File: config.mk
export PLATFORM = ihp-sg13g2
export DESIGN_NAME = p23_muldiv_unit
export DESIGN_NICKNAME = d
export VERILOG_FILES = /design/src/rtl/p23_muldiv_unit.sv
export SDC_FILE = /design/constraint.sdc
export NUM_CORES = 2
export LEC_CHECK = 0
export ABC_AREA = 0
export BUFFER_PORTS_ARGS = -buffer_cell sg13g2_buf_4
export CORE_MARGIN = 24
export CORE_UTILIZATION = 55
export DETAILED_ROUTE_END_ITERATION = 8
export GPL_TIMING_DRIVEN = 0
export PLACE_DENSITY = 0.72
export SLEW_MARGIN = 5
export SYNTH_ARGS = -nofsm -noshare
export SYNTH_HDL_FRONTEND = slang
export SYNTH_SLANG_ARGS = --single-unit
File: constraint.sdc
create_clock -name clk -period 7.64 [get_ports clk]
set_clock_uncertainty 0.15 [all_clocks]
set_input_delay 0.764 -clock clk [delete_from_list [all_inputs] [get_ports clk]]
set_output_delay 0.764 -clock clk [all_outputs]
set_load 0.01 [all_outputs]
File: src/rtl/p23_muldiv_unit.sv
// p23_muldiv_unit
// RV32M/RV64M execute unit. Decodes funct3 of an M-extension instruction and
// runs it on a multiplier (MUL_STAGES cycles) or an iterative restoring
// divider (XLEN iterations). It returns one result per accepted request.
//
// Handshake: a request is accepted on a rising edge where valid_i & ready_o.
// ready_o is high only in IDLE. done_o pulses for one cycle in DONE. While
// done_o is high, result_o and illegal_o are valid. result_o then stays stable
// until the next accept. flush_i aborts any non-IDLE state without a done_o.
//
// Build option: define P23_DIV_EN for the full M extension. Without it
// (Zmmul build), the divider is removed. Any funct3[2]=1 op then completes in
// one cycle with illegal_o=1 and result_o=0.
//
// Ports:
//   clk, resetn         clock (rising edge), async active-low reset
//   valid_i / ready_o   request handshake
//   funct3              M-extension operation select
//   rs1_i, rs2_i        operands, sampled on accept
//   flush_i             synchronous abort of the in-flight op
//   done_o              one-cycle completion pulse
//   result_o            XLEN-bit result
//   illegal_o           op unsupported in this build (qualified by done_o)
//   dbg_state_o         current FSM state
module p23_muldiv_unit #(
  parameter int XLEN       = 32,
  parameter int MUL_STAGES = 1
) (
  input  logic            clk,
  input  logic            resetn,
  input  logic            valid_i,
  output logic            ready_o,
  input  logic [2:0]      funct3,
  input  logic [XLEN-1:0] rs1_i,
  input  logic [XLEN-1:0] rs2_i,
  input  logic            flush_i,
  output logic            done_o,
  output logic [XLEN-1:0] result_o,
  output logic            illegal_o,
  output logic [2:0]      dbg_state_o
);

  localparam int CW = $clog2(XLEN + MUL_STAGES) + 1;

  typedef enum logic [2:0] {
    S_IDLE     = 3'd0,
    S_MUL      = 3'd1,
    S_DIV_INIT = 3'd2,
    S_DIV_ITER = 3'd3,
    S_DIV_FIX  = 3'd4,
    S_DONE     = 3'd5
  } state_t;

  state_t            r_state;
  state_t            w_next;
  logic [1:0]        r_f3;
  logic [XLEN-1:0]   r_a;
  logic [XLEN-1:0]   r_b;
  logic [CW-1:0]     r_cnt;
  logic [XLEN-1:0]   r_result;
  logic              r_illegal;

  logic              w_special;
  logic [XLEN-1:0]   w_spec_result;
  logic              w_spec_illegal;

  // Multiplier: sign-extend both operands to 2*XLEN; the low 2*XLEN bits of
  // the product are exact for every signedness combination.
  logic              w_sign1;
  logic              w_sign2;
  logic [2*XLEN-1:0] w_mul_a;
  logic [2*XLEN-1:0] w_mul_b;
  logic [2*XLEN-1:0] w_prod;
  logic [XLEN-1:0]   w_mul_res;

  assign w_sign1   = r_f3[0] ^ r_f3[1];      // MULH, MULHSU
  assign w_sign2   = (r_f3 == 2'b01);        // MULH only
  assign w_mul_a   = {{XLEN{w_sign1 & r_a[XLEN-1]}}, r_a};
  assign w_mul_b   = {{XLEN{w_sign2 & r_b[XLEN-1]}}, r_b};
  assign w_prod    = w_mul_a * w_mul_b;
  assign w_mul_res = (r_f3 == 2'b00) ? w_prod[XLEN-1:0] : w_prod[2*XLEN-1:XLEN];

`ifdef P23_DIV_EN
  logic [XLEN-1:0] r_rem;
  logic [XLEN-1:0] r_quo;
  logic [XLEN-1:0] r_dvs;
  logic            r_q_neg;
  logic            r_r_neg;
  logic            w_rs2_zero;
  logic            w_ovf;
  logic            w_div_signed;
  logic            w_a_neg;
  logic            w_b_neg;
  logic [XLEN-1:0] w_a_mag;
  logic [XLEN-1:0] w_b_mag;
  logic [XLEN:0]   w_shift;
  logic [XLEN:0]   w_diff;
  logic [XLEN-1:0] w_div_res;

  // Special cases are decided on the live inputs at accept time.
  assign w_rs2_zero     = (rs2_i == '0);
  assign w_ovf          = ~funct3[0] & (rs1_i == {1'b1, {(XLEN-1){1'b0}}}) & (&rs2_i);
  assign w_special      = funct3[2] & (w_rs2_zero | w_ovf);
  assign w_spec_illegal = 1'b0;
  always_comb begin
    w_spec_result = '0;
    if (w_rs2_zero) w_spec_result = funct3[1] ? rs1_i : '1;
    else            w_spec_result = funct3[1] ? '0 : rs1_i;
  end

  assign w_div_signed = ~r_f3[0];            // DIV, REM
  assign w_a_neg      = w_div_signed & r_a[XLEN-1];
  assign w_b_neg      = w_div_signed & r_b[XLEN-1];
  assign w_a_mag      = w_a_neg ? -r_a : r_a;
  assign w_b_mag      = w_b_neg ? -r_b : r_b;

  // One restoring step: shift the next dividend bit into the partial
  // remainder; keep the difference when it does not go negative.
  assign w_shift   = {r_rem, r_quo[XLEN-1]};
  assign w_diff    = w_shift - {1'b0, r_dvs};
  assign w_div_res = r_f3[1] ? (r_r_neg ? -r_rem : r_rem)
                             : (r_q_neg ? -r_quo : r_quo);
`else
  assign w_special      = funct3[2];
  assign w_spec_result  = '0;
  assign w_spec_illegal = 1'b1;
`endif

  always_ff @(posedge clk or negedge resetn) begin
    if (!resetn) r_state <= S_IDLE;
    else         r_state <= w_next;
  end

  always_comb begin
    w_next = r_state;
    case (r_state)
      S_IDLE: begin
        if (valid_i) begin
          if (!funct3[2])     w_next = S_MUL;
          else if (w_special) w_next = S_DONE;
          else                w_next = S_DIV_INIT;
        end
      end
      S_MUL:      if (r_cnt == '0) w_next = S_DONE;
      S_DIV_INIT: w_next = S_DIV_ITER;
      S_DIV_ITER: if (r_cnt == '0) w_next = S_DIV_FIX;
      S_DIV_FIX:  w_next = S_DONE;
      S_DONE:     w_next = S_IDLE;
      default:    w_next = S_IDLE;
    endcase
    if (flush_i && (r_state != S_IDLE)) w_next = S_IDLE;
  end

  always_ff @(posedge clk or negedge resetn) begin
    if (!resetn) begin
      r_f3      <= '0;
      r_a       <= '0;
      r_b       <= '0;
      r_cnt     <= '0;
      r_result  <= '0;
      r_illegal <= 1'b0;
`ifdef P23_DIV_EN
      r_rem     <= '0;
      r_quo     <= '0;
      r_dvs     <= '0;
      r_q_neg   <= 1'b0;
      r_r_neg   <= 1'b0;
`endif
    end else begin
      case (r_state)
        S_IDLE: begin
          if (valid_i) begin
            r_f3  <= funct3[1:0];
            r_a   <= rs1_i;
            r_b   <= rs2_i;
            r_cnt <= CW'(MUL_STAGES - 1);
            if (w_special) begin
              r_result  <= w_spec_result;
              r_illegal <= w_spec_illegal;
            end
          end
        end
        S_MUL: begin
          if (flush_i) r_cnt <= '0;
          else if (r_cnt == '0) begin
            r_result  <= w_mul_res;
            r_illegal <= 1'b0;
          end else r_cnt <= r_cnt - 1'b1;
        end
`ifdef P23_DIV_EN
        S_DIV_INIT: begin
          r_rem   <= '0;
          r_quo   <= w_a_mag;
          r_dvs   <= w_b_mag;
          r_q_neg <= w_a_neg ^ w_b_neg;
          r_r_neg <= w_a_neg;
          r_cnt   <= CW'(XLEN - 1);
        end
        S_DIV_ITER: begin
          if (flush_i) r_cnt <= '0;
          else begin
            r_rem <= w_diff[XLEN] ? w_shift[XLEN-1:0] : w_diff[XLEN-1:0];
            r_quo <= {r_quo[XLEN-2:0], ~w_diff[XLEN]};
            if (r_cnt != '0) r_cnt <= r_cnt - 1'b1;
          end
        end
        S_DIV_FIX: begin
          if (!flush_i) begin
            r_result  <= w_div_res;
            r_illegal <= 1'b0;
          end
        end
`endif
        default: ;
      endcase
    end
  end

  assign ready_o     = (r_state == S_IDLE);
  assign done_o      = (r_state == S_DONE);
  assign result_o    = r_result;
  assign illegal_o   = r_illegal;
  assign dbg_state_o = r_state;

endmodule

==> metrics.yaml <==
outcome: "complete, but fails checks"
failed_checks: "max-fanout violations"
ant_nets: 0
grt_pass1_vias: 66080
yosysUniqueCellTypes: 41
placed_cells: 10770
die_y_um: 497.8
drc: 0
clkLatencyLatePin_ns: 0.26
syn2layout_area_growth_pct: 8.357
wl_mm: 374.2
drv_fanout: 2
drv_slew: 0
clk_path_buf_depth: 2
min_path_type: "reg -> reg"
crit_path_frequent_cell: "buf_4"
yosysTopAreaCellShare: 0.2166
wl_per_cell_um: 34.02
synth-seq-area-share: 0.04799
fin_crit_ns: 7.446
clock.fmax_mhz: 134.3
h-tree-depth: 4
ys_ff_latch: 109
layout_common_cells: "nand2_1 (1700), xnor2_1 (1660), buf_1 (1121)"
wl_metal2_mm: 147.3
slew_headroom: 0.7252
die-area_um2: 247800
synth_comb_area_leader: "simple AND/OR/NAND/NOR gates"
cts_made_buffers: 17
viasPerCell: 6.757
endpoint_kind: "flop"
finalHoldViolCount: 0
drtIter0Drc: 7512
io_pins: 109
grt_max_degree: 17
syn_nets: 10220
tightest_slew_ns: 0.6891
required_ns: 7.62
synthSimpleGateAreaFrac: 0.2990
start_kind: "flop"
core-area_um2: 200600
pre_cts_slack_ns: -1.269
finalSetupViolCount: 0
metal4_length_mm: 64.39
synthMuxAreaShare: 0.01582
portBuffers: 106
fill_cells: 11720
final_common_cell: "nand2_1"
clock_sinks: 109
instances_no_fill: 11000
max_stage_delay_ns: 0.27
setup_ws_ns: 0.1938
route.metal3.wl_mm: 154.0
dpl.hpwl_mm: 326.2
avgSynthCellArea_um2: 10.96
synth_largest_area_cell: "xnor2_1"
initial_core_util: 0.5547
cp_max_fo: 8
grt_overflow: 0
holdBufCountCts: 0
gp_congestion: 0.6557
clock-root-buffer: "buf_16"
grt_usage: 0.1865
num_vias: 74320
tritoncts: "built"
grt_pass1_wl_mm: 521.7
yosys_warnings: 1
synth_compound_area_frac: 0.2017
finalCritPeriodShare: 0.9746
crit_type: "reg -> reg"
cp.arrival_ns: 7.43
synth_cells: 10150
antenna_found_initial: 4
path_clk_slew_ns: 0.03
synth_area_leaders: "xnor2_1 (22%), nand2_1 (11%), o21ai_1 (8.8%)"
fin_nets: 11070
num_tap_cells: 0
dieWidth_um: 497.8
dr.pass1.iters: 6
critPathSlowestCell: "o21ai_1"
drive_gt1_frac: 0.09820
synthXorXnorAreaFrac: 0.2903
syn-cell-area_um2: 111300
synth_flop_cell: "dfrbpq_1"
rows: 118
max-cap-violations: 0
==> state kept, by name, summed over array words and instances (netlist names) <==
register and flops:
r_f3 2, illegal_o 1, r_a 32, r_b 32, dbg_state_o 3, r_cnt 7
result_o 32
==> kinds of logic after synthesis <==
| logic type | after synthesis |
|---|---|
| compound gates | 2263 |
| xor+xnor | 2225 |
| buf+inv | 1486 |
| flops | 109 |
| mux | 97 |
| simple gates | 3971 |
==> metal layers <==
metal,track usage,vias to the layer above,part of all wire
Metal5,0.01060,-,0.023
Metal4,0.06946,452,0.17
Metal3,0.2834,5326,0.41
Metal2,0.3991,33600,0.39
Metal1,-,34940,-
==> path summary, 6_finish.rpt <==
check | end | depth (start not counted) | slack [ns] | from
worst max-delay path | result_o[30]$_DFFE_PN0P_ | 53 | 0.19 | r_a[1]$_DFFE_PN0P_
worst min-delay path | r_cnt[6]$_DFFE_PN0P_ | 1 | 0.13 | r_cnt[6]$_DFFE_PN0P_
worst max register to register | result_o[30]$_DFFE_PN0P_ | 53 | 0.19 | r_a[1]$_DFFE_PN0P_
worst min register to register | r_cnt[6]$_DFFE_PN0P_ | 1 | 0.13 | r_cnt[6]$_DFFE_PN0P_
max in group asynchronous | r_b[9]$_DFFE_PN0P_ | 6 | 5.07 | resetn
min in group asynchronous | r_b[14]$_DFFE_PN0P_ | 2 | 1.13 | resetn
==> worst max-delay path: cells and delay by family (launching register included) <==
family | cells | cell delay (ns)
flip-flops | 1 | 0.18
buffers and inverters | 21 | 2.83
AO/OA/AOI/OAI | 19 | 2.32
AND/OR/NAND/NOR | 6 | 0.53
XOR/XNOR | 7 | 1.29
==> what timing repair did <==
action | CTS | global route
gates resized for setup | 88 | 250
setup endpoints to repair | 22 | 11
setup buffers | 57 | 156
pin swaps | 36 | 143
==> Yosys cell counts (5+ instances only) <==
cell	n
a21o_1	253
a21oi_1	563
a21oi_2	14
a221oi_1	75
a22oi_1	280
and2_1	266
and3_1	65
and4_1	38
buf_1	690
buf_16	32
buf_2	189
buf_4	162
buf_8	185
dfrbpq_1	109
inv_1	221
inv_2	5
mux2_1	97
nand2_1	1708
nand2_2	9
nand2b_1	168
nand3_1	199
nand3b_1	31
nand4_1	248
nor2_1	616
nor2b_1	123
nor3_1	139
nor4_1	41
o21ai_1	1076
or2_1	230
or3_1	64
or4_1	12
xnor2_1	1660
xor2_1	565
==> layout make-up <==
cell class,instances,area [um2],area share
Antenna cell,1,5.443,0.00004515
Buffer,1260,14990,0.1243
Clock buffer,17,771.1,0.006396
Clock inverter,3,16.33,0.0001354
Inverter,226,1239,0.01028
Multi-Input combinational cell,8556,90050,0.7469
Sequential cell,109,5342,0.04430
Timing Repair Buffer,827,8159,0.06767
==> metrics by stage <==
step           utilization  hold WS [ns]  cell area (um2)  setup TNS, ns
6_report            0.6010        0.1256           120600              0
5_1_grt             0.6010        0.1383           120600       -0.07987
4_1_cts             0.5894        0.1291           118300              0
3_5_place_dp        0.5807        0.1189           116500         -13.21
3_3_place_gp        0.5623        0.1165           112800              0
2_1_floorplan            -        0.1073           111300              0
Power is not shown: default switching activity piles up to over one toggle a cycle in this logic, so the estimate is an artifact.
